--- config.mk ---
export PLATFORM = ihp-sg13g2
export DESIGN_NAME = axi_err_slv
export DESIGN_NICKNAME = d
export VERILOG_FILES = /design/src/rtl/slv_pkg.sv /design/src/rtl/axi_err_slv.sv
export SDC_FILE = /design/constraint.sdc
export NUM_CORES = 1
export LEC_CHECK = 0
export BUFFER_PORTS_ARGS = -buffer_cell sg13g2_buf_2
export CAP_MARGIN = 20
export CELL_PAD_IN_SITES_DETAIL_PLACEMENT = 0
export CELL_PAD_IN_SITES_GLOBAL_PLACEMENT = 2
export CORE_UTILIZATION = 21
export DETAILED_ROUTE_END_ITERATION = 6
export GPL_TIMING_DRIVEN = 0
export PLACE_DENSITY = 0.86
export SYNTH_ARGS = -nofsm -noshare
export SYNTH_HDL_FRONTEND = slang
export SYNTH_SLANG_ARGS = --single-unit
export TNS_END_PERCENT = 50
--- constraint.sdc ---
create_clock -name clk_i -period 1.4 [get_ports clk_i]
set_input_delay 0.14 -clock clk_i [delete_from_list [all_inputs] [get_ports clk_i]]
set_output_delay 0.14 -clock clk_i [all_outputs]
set_load 0.01 [all_outputs]
--- src/rtl/slv_pkg.sv ---
// Shared AXI4 types and defaults for the monitor's internal-ID (downstream) side.
package slv_pkg;

  localparam int unsigned AxiIntIdWidth = 4;
  localparam int unsigned AxiAddrWidth  = 32;
  localparam int unsigned AxiDataWidth  = 64;
  localparam int unsigned AxiUserWidth  = 1;
  localparam int unsigned CntWidth      = 10;

  localparam logic [1:0]  ErrResp     = 2'b10;
  localparam logic [63:0] ErrRespData = 64'hBADC_AB1E_DEAD_BEEF;

  typedef enum logic [1:0] {
    W_IDLE,
    W_DRAIN,
    W_RESP,
    W_ATOP
  } w_state_e;

  typedef enum logic {
    R_IDLE,
    R_SEND
  } r_state_e;

  typedef struct packed {
    logic [AxiIntIdWidth-1:0] id;
    logic [AxiAddrWidth-1:0]  addr;
    logic [7:0]               len;
    logic [2:0]               size;
    logic [1:0]               burst;
    logic [5:0]               atop;
    logic [AxiUserWidth-1:0]  user;
  } aw_chan_t;

  typedef struct packed {
    logic [AxiDataWidth-1:0]   data;
    logic [AxiDataWidth/8-1:0] strb;
    logic                      last;
    logic [AxiUserWidth-1:0]   user;
  } w_chan_t;

  typedef struct packed {
    logic [AxiIntIdWidth-1:0] id;
    logic [1:0]               resp;
    logic [AxiUserWidth-1:0]  user;
  } b_chan_t;

  typedef struct packed {
    logic [AxiIntIdWidth-1:0] id;
    logic [AxiAddrWidth-1:0]  addr;
    logic [7:0]               len;
    logic [2:0]               size;
    logic [1:0]               burst;
    logic [AxiUserWidth-1:0]  user;
  } ar_chan_t;

  typedef struct packed {
    logic [AxiIntIdWidth-1:0] id;
    logic [AxiDataWidth-1:0]  data;
    logic [1:0]               resp;
    logic                     last;
    logic [AxiUserWidth-1:0]  user;
  } r_chan_t;

  typedef struct packed {
    aw_chan_t aw;
    logic     aw_valid;
    w_chan_t  w;
    logic     w_valid;
    logic     b_ready;
    ar_chan_t ar;
    logic     ar_valid;
    logic     r_ready;
  } slv_req_t;

  typedef struct packed {
    logic     aw_ready;
    logic     ar_ready;
    logic     w_ready;
    logic     b_valid;
    b_chan_t  b;
    logic     r_valid;
    r_chan_t  r;
  } slv_resp_t;

endpackage

--- src/rtl/axi_err_slv.sv ---
// AXI4 error responder: completes every write with one error B and every read with len+1 error R beats.
// Atomic writes (atop[5]) are also answered on R, handed from the write FSM to the read FSM.
module axi_err_slv #(
  parameter type         axi_req_t  = slv_pkg::slv_req_t,
  parameter type         axi_resp_t = slv_pkg::slv_resp_t,
  parameter logic [63:0] RespData   = slv_pkg::ErrRespData,
  parameter logic [1:0]  Resp       = slv_pkg::ErrResp,
  parameter int unsigned CntWidth   = slv_pkg::CntWidth
) (
  input  logic                clk_i,
  input  logic                rst_i,
  input  axi_req_t            req_i,
  output axi_resp_t           rsp_o,
  output logic                busy_o,
  output logic [CntWidth-1:0] err_cnt_o
);
  import slv_pkg::*;

  w_state_e                 w_state_q;
  r_state_e                 r_state_q;
  logic [AxiIntIdWidth-1:0] aw_id_q, atop_id_q, r_id_q;
  logic [7:0]               aw_len_q, atop_len_q, r_len_q, beat_q;
  logic                     aw_atop_q, atop_sent_q, atop_pend_q;
  logic [CntWidth-1:0]      err_cnt_q;

  logic b_valid, r_valid, r_last, b_hs, r_last_hs, atop_set, atop_take;

  assign b_valid   = (w_state_q == W_RESP);
  assign r_valid   = (r_state_q == R_SEND);
  assign r_last    = r_valid && (beat_q == r_len_q);
  assign b_hs      = b_valid && req_i.b_ready;
  assign r_last_hs = r_last && req_i.r_ready;
  assign atop_set  = (w_state_q == W_ATOP) && !atop_sent_q;
  assign atop_take = (r_state_q == R_IDLE) && atop_pend_q;

  always_ff @(posedge clk_i) begin
    if (rst_i) begin
      w_state_q   <= W_IDLE;
      aw_id_q     <= '0;
      aw_len_q    <= '0;
      aw_atop_q   <= 1'b0;
      atop_sent_q <= 1'b0;
    end else begin
      case (w_state_q)
        W_IDLE: if (req_i.aw_valid) begin
          aw_id_q   <= req_i.aw.id;
          aw_len_q  <= req_i.aw.len;
          aw_atop_q <= req_i.aw.atop[5];
          w_state_q <= W_DRAIN;
        end
        W_DRAIN: if (req_i.w_valid && req_i.w.last) w_state_q <= W_RESP;
        W_RESP: if (req_i.b_ready) w_state_q <= aw_atop_q ? W_ATOP : W_IDLE;
        W_ATOP: begin
          // First cycle posts the hand-off; then wait for the read FSM to pick it up.
          if (!atop_sent_q) begin
            atop_sent_q <= 1'b1;
          end else if (!atop_pend_q) begin
            atop_sent_q <= 1'b0;
            w_state_q   <= W_IDLE;
          end
        end
        default: w_state_q <= W_IDLE;
      endcase
    end
  end

  always_ff @(posedge clk_i) begin
    if (rst_i) begin
      atop_pend_q <= 1'b0;
      atop_id_q   <= '0;
      atop_len_q  <= '0;
    end else if (atop_set) begin
      atop_pend_q <= 1'b1;
      atop_id_q   <= aw_id_q;
      atop_len_q  <= aw_len_q;
    end else if (atop_take) begin
      atop_pend_q <= 1'b0;
    end
  end

  always_ff @(posedge clk_i) begin
    if (rst_i) begin
      r_state_q <= R_IDLE;
      r_id_q    <= '0;
      r_len_q   <= '0;
      beat_q    <= '0;
    end else begin
      case (r_state_q)
        R_IDLE: begin
          // A pending atomic wins over a new AR; ar_ready is low while it is pending.
          if (atop_pend_q) begin
            r_id_q    <= atop_id_q;
            r_len_q   <= atop_len_q;
            beat_q    <= '0;
            r_state_q <= R_SEND;
          end else if (req_i.ar_valid) begin
            r_id_q    <= req_i.ar.id;
            r_len_q   <= req_i.ar.len;
            beat_q    <= '0;
            r_state_q <= R_SEND;
          end
        end
        R_SEND: if (req_i.r_ready) begin
          if (r_last) r_state_q <= R_IDLE;
          else        beat_q    <= beat_q + 8'd1;
        end
        default: r_state_q <= R_IDLE;
      endcase
    end
  end

  logic [1:0]        cnt_inc;
  logic [CntWidth:0] cnt_sum;
  assign cnt_inc = {1'b0, b_hs} + {1'b0, r_last_hs};
  assign cnt_sum = {1'b0, err_cnt_q} + (CntWidth + 1)'(cnt_inc);

  always_ff @(posedge clk_i) begin
    if (rst_i)               err_cnt_q <= '0;
    else if (cnt_sum[CntWidth]) err_cnt_q <= '1;
    else                     err_cnt_q <= cnt_sum[CntWidth-1:0];
  end

  always_comb begin
    rsp_o          = '0;
    rsp_o.aw_ready = (w_state_q == W_IDLE);
    rsp_o.w_ready  = (w_state_q == W_DRAIN);
    rsp_o.b_valid  = b_valid;
    rsp_o.b.id     = aw_id_q;
    rsp_o.b.resp   = Resp;
    rsp_o.ar_ready = (r_state_q == R_IDLE) && !atop_pend_q;
    rsp_o.r_valid  = r_valid;
    rsp_o.r.id     = r_id_q;
    rsp_o.r.data   = AxiDataWidth'(RespData);
    rsp_o.r.resp   = Resp;
    rsp_o.r.last   = r_last;
  end

  assign busy_o    = (w_state_q != W_IDLE) || (r_state_q != R_IDLE);
  assign err_cnt_o = err_cnt_q;

  logic unused_req;
  assign unused_req = ^req_i;

endmodule

After elaboration in Yosys (flattened, before gate mapping)
Index checks and enable logic that the tools add are counted.

Bits in registers: 60. Output and inout bits: 95. Input port bits: 187. Logic and storage cells: 73.

Add/sub/neg operators: 3. Bitwise logic cells: 1. Eq/ne operators: 12. Multiplexer cells: 26. Reduce and logical (&&, ||, !) cells: 18.

Operator list (number): $mux W8 (6); $pmux W8 S2 (1); $mux W2 (6); $ne A2 B2 Y1 const B (6); $add A10 B2 Y11 (1); $mux W10 (1); $add A8 B1 Y8 const B (1); $eq A8 B8 Y1 (1); $mux W1 (8); $mux W4 (2); $pmux W2 S4 (1); $logic_and A1 B1 Y1 (7); $reduce_bool A2 Y1 (3); $reduce_and A5 Y1 (1); $eq A2 B2 Y1 const B (2); $reduce_and A2 Y1 (2); $ne A3 B3 Y1 const B (1); $reduce_and A3 Y1 (1); $add A1 B1 Y2 (1); $eq A2 B1 Y1 const B (1); $logic_not A1 Y1 (2); $logic_not A2 Y1 (1); $ne A2 B1 Y1 const B (1); $pmux W1 S2 (1); 2 further kinds (2).

Logic depth before layout (Yosys ltp)
Gate-level depths: netlist (run 1).

Depth in word-level cells: 6. Mapped depth: 8. Mapped depth without buffers: 6.

Least setup slack after synthesis (run 1)
OpenSTA, ideal clock, no wires.

Kind: register to register. Start point: register beat_q[1]. End point: register err_cnt_q[3] (netlist: err_cnt_o[3]). Arrival time: 1.288 ns. Stages on the path, launching flop included: 7. Data required time: 1.262 ns. Path slack: -0.026 ns. Buffers on the path: 0. Setup time: 0.138 ns. Period minus slack after synthesis: 1.426 ns. Cell sequence: dfrbpq_1 xor2_1 nor4_2 nand4_1 o21ai_1 nand4_1 a221oi_1.

Longest elaborated chain between the ends: 6.

RTL lines: start: declaration (RTL line axi_err_slv.sv:22) `logic [7:0] aw_len_q, atop_len_q, r_len_q, beat_q;`; start signal: assignment (RTL line axi_err_slv.sv:105) `else beat_q <= beat_q + 8'd1;`; $eq A8 B8 Y1 (RTL line axi_err_slv.sv:30) `assign r_last = r_valid && (beat_q == r_len_q);`; $logic_and A1 B1 Y1 (RTL line axi_err_slv.sv:30); $logic_and A1 B1 Y1 (RTL line axi_err_slv.sv:32) `assign r_last_hs = r_last && req_i.r_ready;`; $add A1 B1 Y2 (RTL line axi_err_slv.sv:114) `assign cnt_inc = {1'b0, b_hs} + {1'b0, r_last_hs};`; $add A10 B2 Y11 (RTL line axi_err_slv.sv:115) `assign cnt_sum = {1'b0, err_cnt_q} + (CntWidth + 1)'(cnt_inc);`; $mux W10 (RTL line axi_err_slv.sv:119) `else if (cnt_sum[CntWidth]) err_cnt_q <= '1;`; end signal: assignment (RTL line axi_err_slv.sv:120) `else err_cnt_q <= cnt_sum[CntWidth-1:0];`; end: declaration (RTL line axi_err_slv.sv:24) `logic [CntWidth-1:0] err_cnt_q;`.

No other way between the ends. A chain may end at the register's enable or synchronous reset.

Worst setup path in the final report (run 1)
Start point: register beat_q[0]. End point: register err_cnt_q[1] (netlist: err_cnt_o[1]).

Same word-level chain as after synthesis.

==> results by group, run 1 <==
Detailed routing
  – DRT Metal2 WL: 8299 um
  – Routed Antenna Nets: 0
  – DR WL Metal3: 5463 um
  – Iter 0 DRT Violations: 163
  – Wirelength, routed: 14100 um
  – Via count: 3015
  – Routed vias/inst: 4.447
  – Metal4 wirelength from detailed routing: 333 um
  – Remaining DRCs: 0
  – WL per Instance: 20.79 um
  – First-pass DRT Iterations: 4

Power
  – Switching Power: 957.2 uW
  – Leak pwr: 1250 nW
  – Maximum VDD drop: 12.81 mV
  – Pwr/cell area: 605.7 nW/um^2
  – Sequential power share: 0.463
  – Logic pwr share: 0.097
  – Int Power: 4.369 mW
  – Switching Share: 0.1797
  – Total power: 5.327 mW
  – Clock power share: 0.440

Synthesis
  – #FFs+latches synth: 60
  – Yosys warns: 1
  – Synthesized area: 6116 sq um
  – Top-count cell post-synth: buf_1
  – Top cells by count, synth: buf_1, nand2_1, dfrbpq_1, a21oi_1, nor2_1
  – Synth top area cells: dfrbpq_1, buf_1, nand2_1
  – Post-Synthesis Cells: 428
  – Prevailing post-synth register cell: dfrbpq_1
  – Area share of the largest cell type after synthesis: 0.4806
  – Post-synth top area cell: dfrbpq_1
  – Mean Syn Cell Area: 14.29 sq um
  – Yosys cell types: 28
  – Sequential area share after synthesis: 0.4806

STA
  – WHS: 20.58 ps
  – Final Skew: 5.559 ps
  – Setup slack after layout: -58.35 ps
  – F_max: 685.7 MHz
  – Final Hold Fails: 0
  – Max-fanout violation count: 1
  – Final setup viols: 3
  – Worst rel slew slack: 0.9130
  – Fin crit period: 1458 ps
  – Max-slew violation count: 0
  – Tcrit/Tclk final: 1.042
  – RSZ-0062 raised after global routing: yes
  – TNS Setup: -87.53 ps
  – Worst-Margin Slew: 218.0 ps

Job
  – Max_cap viols: 0

Setup path
  – Critical Path Slowest Stage Cell: dfrbpq_2
  – Crit path kind: reg -> reg
  – CP Launch Type: flip-flop
  – Most frequent CP cell: buf_2
  – Crit. End Element: flip-flop
  – Crit path cell chain: xor2_1 -> nor4_2 -> buf_2 -> nand4_1 -> buf_2 -> o21ai_1 -> buf_2 -> buf_1 -> buf_2 -> a21oi_2 -> nor3_2
  – CP Max Fanout: 5
  – WP data required: 1560 ps
  – Data arrival, critical path: 1620 ps
  – Crit-path max cell delay: 200 ps

Run status
  – Status: finished, violations left
  – Failing checks: fanout limit, setup timing

Cells and area
  – Finished Layout Cells: 678
  – Fill count: 1983
  – Share of cells above drive strength 1: 0.1549
  – Layout Nets: 863
  – Post-route cell area: 8794 sq um
  – Area Overhead vs Synth: 43.79%
  – Final core area utilization: 0.3103
  – Inserted Diodes: 0

Clock network
  – Clk slew on worst S/H paths: 30 ps
  – CTS tree: built
  – CTS Buf Count: 17
  – H-tree depth: 4
  – Clock Latency Late Sink: 290 ps
  – CTS root buffer: buf_8
  – Worst-case clock buffer depth: 2
  – Clk sinks: 60

Place
  – RePlAce Congestion: 0.5031
  – Pre-CTS WS: -298.8 ps
  – # port buffers: 56
  – Placed cell areas: 7684 sq um
  – Post-DP HPWL: 11310 um
  – Placed cell count: 630

Global routing
  – Largest net degree at the start of global routing: 17
  – Vias in the first global route: 3161
  – Antenna violations before repair: 0
  – Total GRT Usage: 0.04477
  – Total grt overflow: 0
  – Global-route wire length before repair: 20940 um

Die
  – Die Y: 205.7 um
  – Die ar.: 42300 sq um
  – I/O Pins: 282
  – Die W: 205.7 um
  – # rows: 44
  – Placeable Area: 28340 sq um
  – Initial Utilization: 0.2158
  – Tap cells: 0

Hold path
  – Worst Hold Class: in -> reg
==> registers in the layout, summed over array words and instances, names as in the netlist <==
signal / cells
aw_id_q: 4
r_len_q: 8
atop_len_q: 8
atop_id_q: 4
err_cnt_o: 10
aw_len_q: 8
atop_sent_q: 1
r_state_q: 1
atop_pend_q: 1
aw_atop_q: 1
beat_q: 8
w_state_q: 2
r_id_q: 4
==> power by group through the flow <==
stage          clock network [mW]  registers [mW]  logic [mW]
2_1_floorplan                   0            2.48       0.305
3_3_place_gp                    0            2.49       0.441
3_5_place_dp                    0            2.49       0.457
4_1_cts                      2.38            2.47       0.483
5_1_grt                      2.45            2.48       0.584
6_report                     2.34            2.47       0.515
==> final timing paths <==
path,startpoint,end,slack [ps],cells past startpoint
worst max-delay path,beat_q[0]$_SDFFE_PP0P_,err_cnt_o[1]$_SDFF_PP0_,-60,11
worst min-delay path,req_i[182],aw_id_q[1]$_SDFFE_PP0P_,20,3
worst max register to register,beat_q[0]$_SDFFE_PP0P_,err_cnt_o[1]$_SDFF_PP0_,-60,11
worst min register to register,aw_len_q[1]$_SDFFE_PP0P_,atop_len_q[1]$_SDFFE_PP0P_,290,2
==> critical path: cells and delay by family (launching register included) <==
family                 cells  cell delay [ps]
AO/OA/AOI/OAI              2              160
buffers and inverters      5              490
XOR/XNOR                   1              120
AND/OR/NAND/NOR            3              360
flip-flops                 1              200
==> timing repair <==
action / 4_1_cts / 5_1_grt
hold endpoints to repair: 2 / 1
endpoints found under the setup margin: 10 / 25
resized for setup: 8 / 22
hold buffers: 2 / 1
setup buffers: 13 / 16
pin swaps: 5 / 12
gates cloned: 0 / 0
==> final cells by class <==
type	count	area, sq um	share of cell area
Buffer	91	664.1	0.07551
Multi-Input combinational cell	262	2455	0.2791
Timing Repair Buffer	103	943.5	0.1073
Sequential cell	60	2956	0.3361
Inverter	11	61.69	0.007015
Tie cell	130	943.5	0.1073
Clock inverter	4	21.77	0.002476
Clock buffer	17	749.3	0.08521
==> logic make-up (layout without fill, tap and decap cells) <==
family	after synthesis	after routing	synth area share
xor gates and xnor gates	15	15	0.03560
and+or+nand+nor	172	172	0.2358
other	2	130	0.002373
DFF	60	60	0.4806
AOI/OAI and AO/OA	71	71	0.1104
muxes	4	4	0.01513
buffers and inverters	104	226	0.1201
==> metal layers <==
layer | part of all wire | vias to the layer above | GRT usage
Metal4 | 0.024 | 0 | 0.0003147
Metal2 | 0.59 | 1214 | 0.1176
Metal3 | 0.39 | 38 | 0.06661
Metal1 | - | 1763 | -
Metal5 | 0 | - | 0
==> layout by cell type, fill, tap and decap left out, drive strengths merged <==
master,instances
nand4,5
and2,5
tiehi,105
and4,3
a21oi,50
nand2b,3
dfrbpq,60
nor3,9
tielo,25
nand3,11
a21o,1
mux2,3
inv,15
o21ai,15
nor4,3
and3,2
mux4,1
xor2,14
nor2b,19
nand2,74
buf,208
or3,2
dlygate4sd3,3
nand3b,2
xnor2,1
nor2,32
or2,2
a221oi,5
(Power assumes the default switching activity.)
==> run 2: changes to the inputs <==
- PLACE_DENSITY: 0.86 -> 0.84
- SETUP_SLACK_MARGIN: unset -> 0.5
==> run 2 against run 1 <==
Effect of this change: core utilization grew 5.0 points; combinational power grew 50%; maximum frequency is 3.8% higher; clock power increased by 5%; the flow still finishes with violations (fanout limit, setup timing); clock-buffer cell count rose by 8; sequential share of layout area is 4.5 points lower; critical endpoint is now rsp_o[1].
==> results by group, run 2 (synthesis results as in run 1) <==
Die
  – Placeable Area: 28340 sq um (unchanged)
  – Initial Utilization: 0.2158 (unchanged)
  – # rows: 44 (unchanged)
  – Die ar.: 42300 sq um (unchanged)
  – Die Y: 205.7 um (unchanged)
  – I/O Pins: 282 (unchanged)
  – Die W: 205.7 um (unchanged)
  – Tap cells: 0 (unchanged)

Clock network
  – CTS root buffer: buf_8 (unchanged)
  – CTS Buf Count: 17 (unchanged)
  – CTS tree: built (unchanged)
  – Worst-case clock buffer depth: 2 (unchanged)
  – H-tree depth: 4 (unchanged)
  – Clock Latency Late Sink: 300 ps (was 290 ps)
  – Clk sinks: 60 (unchanged)
  – Clk slew on worst S/H paths: 30 ps (about the same)

Global routing
  – Global-route wire length before repair: 22230 um (was 20940 um)
  – Total GRT Usage: 0.04773 (was 0.04477)
  – Total grt overflow: 0 (unchanged)
  – Vias in the first global route: 3276 (was 3161)
  – Antenna violations before repair: 0 (unchanged)
  – Largest net degree at the start of global routing: 17 (unchanged)

STA
  – Final setup viols: 1 (was 3)
  – Fin crit period: 1404 ps (was 1458 ps)
  – Max-slew violation count: 0 (unchanged)
  – Max-fanout violation count: 1 (unchanged)
  – Worst rel slew slack: 0.8917 (was 0.9130)
  – WHS: 25.44 ps (was 20.58 ps)
  – Final Hold Fails: 0 (unchanged)
  – F_max: 712.0 MHz (was 685.7 MHz)
  – Worst-Margin Slew: 271.6 ps (was 218.0 ps)
  – Tcrit/Tclk final: 1.003 (was 1.042)
  – RSZ-0062 raised after global routing: yes (unchanged)
  – Setup slack after layout: -4.468 ps (was -58.35 ps)
  – TNS Setup: -4.468 ps (was -87.53 ps)
  – Final Skew: 8.515 ps (was 5.559 ps)

Power
  – Total power: 5.706 mW (was 5.327 mW)
  – Pwr/cell area: 559.1 nW/um^2 (was 605.7 nW/um^2)
  – Maximum VDD drop: 6.857 mV (was 12.81 mV)
  – Leak pwr: 1201 nW (was 1250 nW)

Setup path
  – Crit path cell chain: xor2_1 -> nor4_2 -> buf_2 -> buf_8 -> nand3_1 -> buf_4 -> inv_2 -> buf_1 -> buf_2 (was xor2_1 -> nor4_2 -> buf_2 -> nand4_1 -> buf_2 -> o21ai_1 -> buf_2 -> buf_1 -> buf_2 -> a21oi_2 -> nor3_2)
  – Top delay family on crit path: buffers and inverters (unchanged)
  – Critical path buffer and inverter count: 6 (was 5)
  – CP Launch Type: flip-flop (unchanged)
  – Critical Path Slowest Stage Cell: dfrbpq_2 (unchanged)
  – CP Max Fanout: 2 (was 5)
  – Crit. End Element: output port (was flip-flop)
  – Crit-path max cell delay: 180 ps (was 200 ps)
  – Data arrival, critical path: 1260 ps (was 1620 ps)
  – WP data required: 1260 ps (was 1560 ps)
  – Crit path kind: reg -> out (was reg -> reg)
  – Most frequent CP cell: buf_2 (unchanged)

Job
  – Max_cap viols: 0 (unchanged)

Cells and area
  – Leading cell type in the layout, fill and taps excluded: buf_1 (unchanged)
  – Post-route cell area: 10200 sq um (was 8794 sq um)
  – Most frequent cells in the layout: buf_1, tiehi, buf_2 (was buf_1, tiehi, nand2_1)
  – Max FFs per register: 10 (unchanged)
  – Fill count: 1865 (was 1983)
  – Finished Layout Cells: 720 (was 678)
  – Inserted Diodes: 0 (unchanged)
  – Final core area utilization: 0.3601 (was 0.3103)
  – Layout Nets: 897 (was 863)
  – Area Overhead vs Synth: 66.84% (was 43.79%)
  – Share of cells above drive strength 1: 0.3042 (was 0.1549)

Place
  – # port buffers: 56 (unchanged)
  – Placed cell areas: 7747 sq um (was 7684 sq um)
  – RePlAce Congestion: 0.5250 (was 0.5031)
  – Placed cell count: 630 (unchanged)
  – Pre-CTS WS: -305.8 ps (was -298.8 ps)
  – Post-DP HPWL: 11370 um (was 11310 um)

Detailed routing
  – Iter 0 DRT Violations: 163 (unchanged)
  – Via count: 3238 (was 3015)
  – Routed vias/inst: 4.497 (was 4.447)
  – Routed Antenna Nets: 0 (unchanged)
  – First-pass DRT Iterations: 4 (unchanged)
  – WL per Instance: 21.37 um (was 20.79 um)
  – Wirelength, routed: 15390 um (was 14100 um)
  – Remaining DRCs: 0 (unchanged)

Hold path
  – Worst Hold Class: in -> reg (unchanged)

Run status
  – Failing checks: fanout limit, setup timing (unchanged)
  – Status: finished, violations left (unchanged)
[run 2: power by group]
group | internal [mW] | switching, mW
combinational | 0.410 | 0.360
sequential | 2.43 | 0.0394
clock | 1.78 | 0.681
[run 2: cell type report]
cell class	count	area (sq um)	share of cell area
Sequential cell	60	2968	0.2909
Multi-Input combinational cell	262	2776	0.2720
Timing Repair Buffer	135	1738	0.1703
Tie cell	130	943.5	0.09246
Buffer	93	887.2	0.08695
Clock buffer	25	807.4	0.07913
Inverter	11	61.69	0.006046
Clock inverter	4	21.77	0.002134
[run 2: tightest hold or removal path, stage by stage]
cell,delay (ps)
buf_2,60
nand2_1,40
a21oi_1,50
[run 2: path summary, 6_finish.rpt]
| path | end | depth (start not counted) | from | slack, ps |
|---|---|---|---|---|
| setup / recovery | rsp_o[1] | 9 | r_len_q[7]$_SDFFE_PP0P_ | -4 |
| hold / removal | aw_len_q[0]$_SDFFE_PP0P_ | 3 | req_i[141] | 30 |
| setup reg to reg | err_cnt_o[3]$_SDFF_PP0_ | 9 | r_len_q[7]$_SDFFE_PP0P_ | 10 |
| hold reg to reg | aw_len_q[3]$_SDFFE_PP0P_ | 2 | aw_len_q[3]$_SDFFE_PP0P_ | 290 |
[run 2: metal layers]
| metal | vias to the layer above | share of wire | GRT usage | wire [um] |
|---|---|---|---|---|
| Metal1 | 1840 | - | - | - |
| Metal2 | 1347 | 0.61 | 0.1312 | 9379 |
| Metal3 | 51 | 0.37 | 0.06603 | 5680 |
| Metal4 | 0 | 0.021 | 0.0008393 | 326 |
| Metal5 | - | 0 | 0 | 0 |
[run 2: repair_timing]
action                                 4_1_cts  5_1_grt
setup buffers                               32       23
pin swaps                                   18       41
setup endpoints to repair                   58       60
gates resized for setup                     59      114
endpoints found under the hold margin        6        0
hold buffers                                 6        0
==> run 3: changes to the inputs <==
- CORE_ASPECT_RATIO: unset -> 1.2
==> run 3 against run 2 <==
Effect of this change: the flow still finishes with violations (fanout limit, setup timing); flip-flop and latch count stayed put; global-route usage hardly changed; worst hold slack worse by 9.2 ps; sequential power hardly changed; clock power hardly changed; via count is 3.1% lower; final cell count is 1.8% lower; wire length is 6.5% lower; final area is 7.2% lower; critical path type is now reg -> reg; critical endpoint is now err_cnt_o[3]$_SDFF_PP0_; largest cell class unchanged; highest routed layer unchanged.
==> results by group, run 3 (synthesis results as in run 1) <==
Run status
  – Status: finished, violations left (unchanged)
  – Failing checks: fanout limit, setup timing (unchanged)

Place
  – # port buffers: 56 (unchanged)
  – Placed cell count: 630 (unchanged)
  – Post-DP HPWL: 11270 um (was 11370 um)
  – RePlAce Congestion: 0.5164 (was 0.5250)

Die
  – Initial Utilization: 0.2123 (was 0.2158)
  – Placeable Area: 28810 sq um (was 28340 sq um)
  – Die Y: 222.0 um (was 205.7 um)
  – # rows: 49 (was 44)
  – Tap cells: 0 (unchanged)
  – I/O Pins: 282 (unchanged)
  – Die ar.: 42350 sq um (was 42300 sq um)
  – Die W: 190.8 um (was 205.7 um)

STA
  – Tcrit/Tclk final: 1.011 (was 1.003)
  – RSZ-0062 raised after global routing: yes (unchanged)
  – Max-fanout violation count: 1 (unchanged)
  – F_max: 706.7 MHz (was 712.0 MHz)
  – Final Hold Fails: 0 (unchanged)
  – Final Skew: 7.543 ps (was 8.515 ps)
  – Max-slew violation count: 0 (unchanged)
  – TNS Setup: -14.94 ps (was -4.468 ps)
  – Worst-Margin Slew: 227.3 ps (was 271.6 ps)
  – Worst rel slew slack: 0.9094 (was 0.8917)
  – Fin crit period: 1415 ps (was 1404 ps)
  – Setup slack after layout: -14.94 ps (was -4.468 ps)
  – Final setup viols: 1 (unchanged)

Detailed routing
  – Via count: 3139 (was 3238)
  – Routed vias/inst: 4.440 (was 4.497)
  – Remaining DRCs: 0 (unchanged)
  – Routed Antenna Nets: 0 (unchanged)
  – WL per Instance: 20.35 um (was 21.37 um)
  – First-pass DRT Iterations: 4 (unchanged)
  – Wirelength, routed: 14390 um (was 15390 um)
  – Iter 0 DRT Violations: 84 (was 163)

Setup path
  – Crit path kind: reg -> reg (was reg -> out)
  – Crit. End Element: flip-flop (was output port)
  – CP Launch Type: flip-flop (unchanged)
  – Data arrival, critical path: 1570 ps (was 1260 ps)
  – CP Max Fanout: 5 (was 2)
  – WP data required: 1550 ps (was 1260 ps)

Global routing
  – Antenna violations before repair: 0 (unchanged)
  – Total GRT Usage: 0.04760 (was 0.04773)
  – Total grt overflow: 0 (unchanged)
  – Largest net degree at the start of global routing: 17 (unchanged)
  – Vias in the first global route: 3413 (was 3276)
  – Global-route wire length before repair: 22210 um (was 22230 um)

Power
  – Pwr/cell area: 585.9 nW/um^2 (was 559.1 nW/um^2)
  – Leak pwr: 1255 nW (was 1201 nW)
  – Maximum VDD drop: 53.11 mV (was 6.857 mV)
  – Total power: 5.547 mW (was 5.706 mW)

Cells and area
  – Finished Layout Cells: 707 (was 720)
  – Max FFs per register: 10 (unchanged)
  – Share of cells above drive strength 1: 0.2065 (was 0.3042)
  – Area Overhead vs Synth: 54.79% (was 66.84%)
  – Inserted Diodes: 0 (unchanged)
  – Most frequent cells in the layout: buf_1, tiehi, buf_2 (unchanged)
  – Leading cell type in the layout, fill and taps excluded: buf_1 (unchanged)
  – Layout Nets: 881 (was 897)
  – Fill count: 1961 (was 1865)
  – Final core area utilization: 0.3287 (was 0.3601)

Clock network
  – Clock Latency Late Sink: 300 ps (about the same)
  – Worst-case clock buffer depth: 2 (unchanged)
  – H-tree depth: 4 (unchanged)
  – Clk sinks: 60 (unchanged)
  – CTS Buf Count: 17 (unchanged)
  – CTS root buffer: buf_8 (unchanged)
  – Clk slew on worst S/H paths: 30 ps (about the same)
  – CTS tree: built (unchanged)

Job
  – Max_cap viols: 0 (unchanged)

Hold path
  – Worst Hold Class: in -> reg (unchanged)
-- run 3: final cells by class --
cell class | instances | area [sq um] | area share
Clock buffer | 28 | 829.2 | 0.08758
Multi-Input combinational cell | 262 | 2520 | 0.2662
Inverter | 11 | 63.50 | 0.006708
Buffer | 93 | 785.6 | 0.08298
Timing Repair Buffer | 119 | 1341 | 0.1416
Tie cell | 130 | 943.5 | 0.09966
Sequential cell | 60 | 2963 | 0.3130
Clock inverter | 4 | 21.77 | 0.002300
-- run 3: stage by stage --
stage | worst slack, ps | instance area, sq um | hold slack [ps]
global placement | -302.4 | 7617 | 279.4
CTS | 17.83 | 9277 | 0.4036
floorplan | 37.22 | 7109 | 245.8
finish | -14.94 | 9468 | 16.20
global route | -105.5 | 9468 | 0.5889
detailed placement | -288.9 | 7747 | 282.4
-- run 3: worst max-delay path: stages, from the launching register on --
cell and delay [ps]:
dfrbpq_2 190, xor2_1 110, nor4_2 150, buf_2 120, nand4_1 200, buf_2 150, nand2_1 90, nand4_1 130
a221oi_1 140
-- run 3: what timing repair did --
item                                    4_1_cts  5_1_grt
hold buffers                                  4        2
gates resized for setup                      58       19
pin swaps                                    18       11
cloned                                        0        0
endpoints found under the setup margin       58       61
endpoints found under the hold margin         4        2
setup buffers                                35        4
-- run 3: worst paths after layout --
path / from / endpoint / slack, ps / cells after the start
worst max-delay path: beat_q[4]$_SDFFE_PP0P_ / err_cnt_o[3]$_SDFF_PP0_ / -10 / 8
worst min-delay path: req_i[183] / aw_id_q[2]$_SDFFE_PP0P_ / 20 / 3
worst max register to register: beat_q[4]$_SDFFE_PP0P_ / err_cnt_o[3]$_SDFF_PP0_ / -10 / 8
worst min register to register: aw_len_q[6]$_SDFFE_PP0P_ / atop_len_q[6]$_SDFFE_PP0P_ / 290 / 2
-- run 3: power by group --
group | internal (mW) | switching [mW]
logic | 0.289 | 0.304
clock network | 1.80 | 0.678
registers | 2.43 | 0.0382
-- run 3: layer usage --
layer	vias up	wire [um]	global-route usage
Metal1	1809	-	-
Metal2	1303	8865	0.1314
Metal3	27	5385	0.06647
Metal4	0	138	0
Metal5	-	0	0
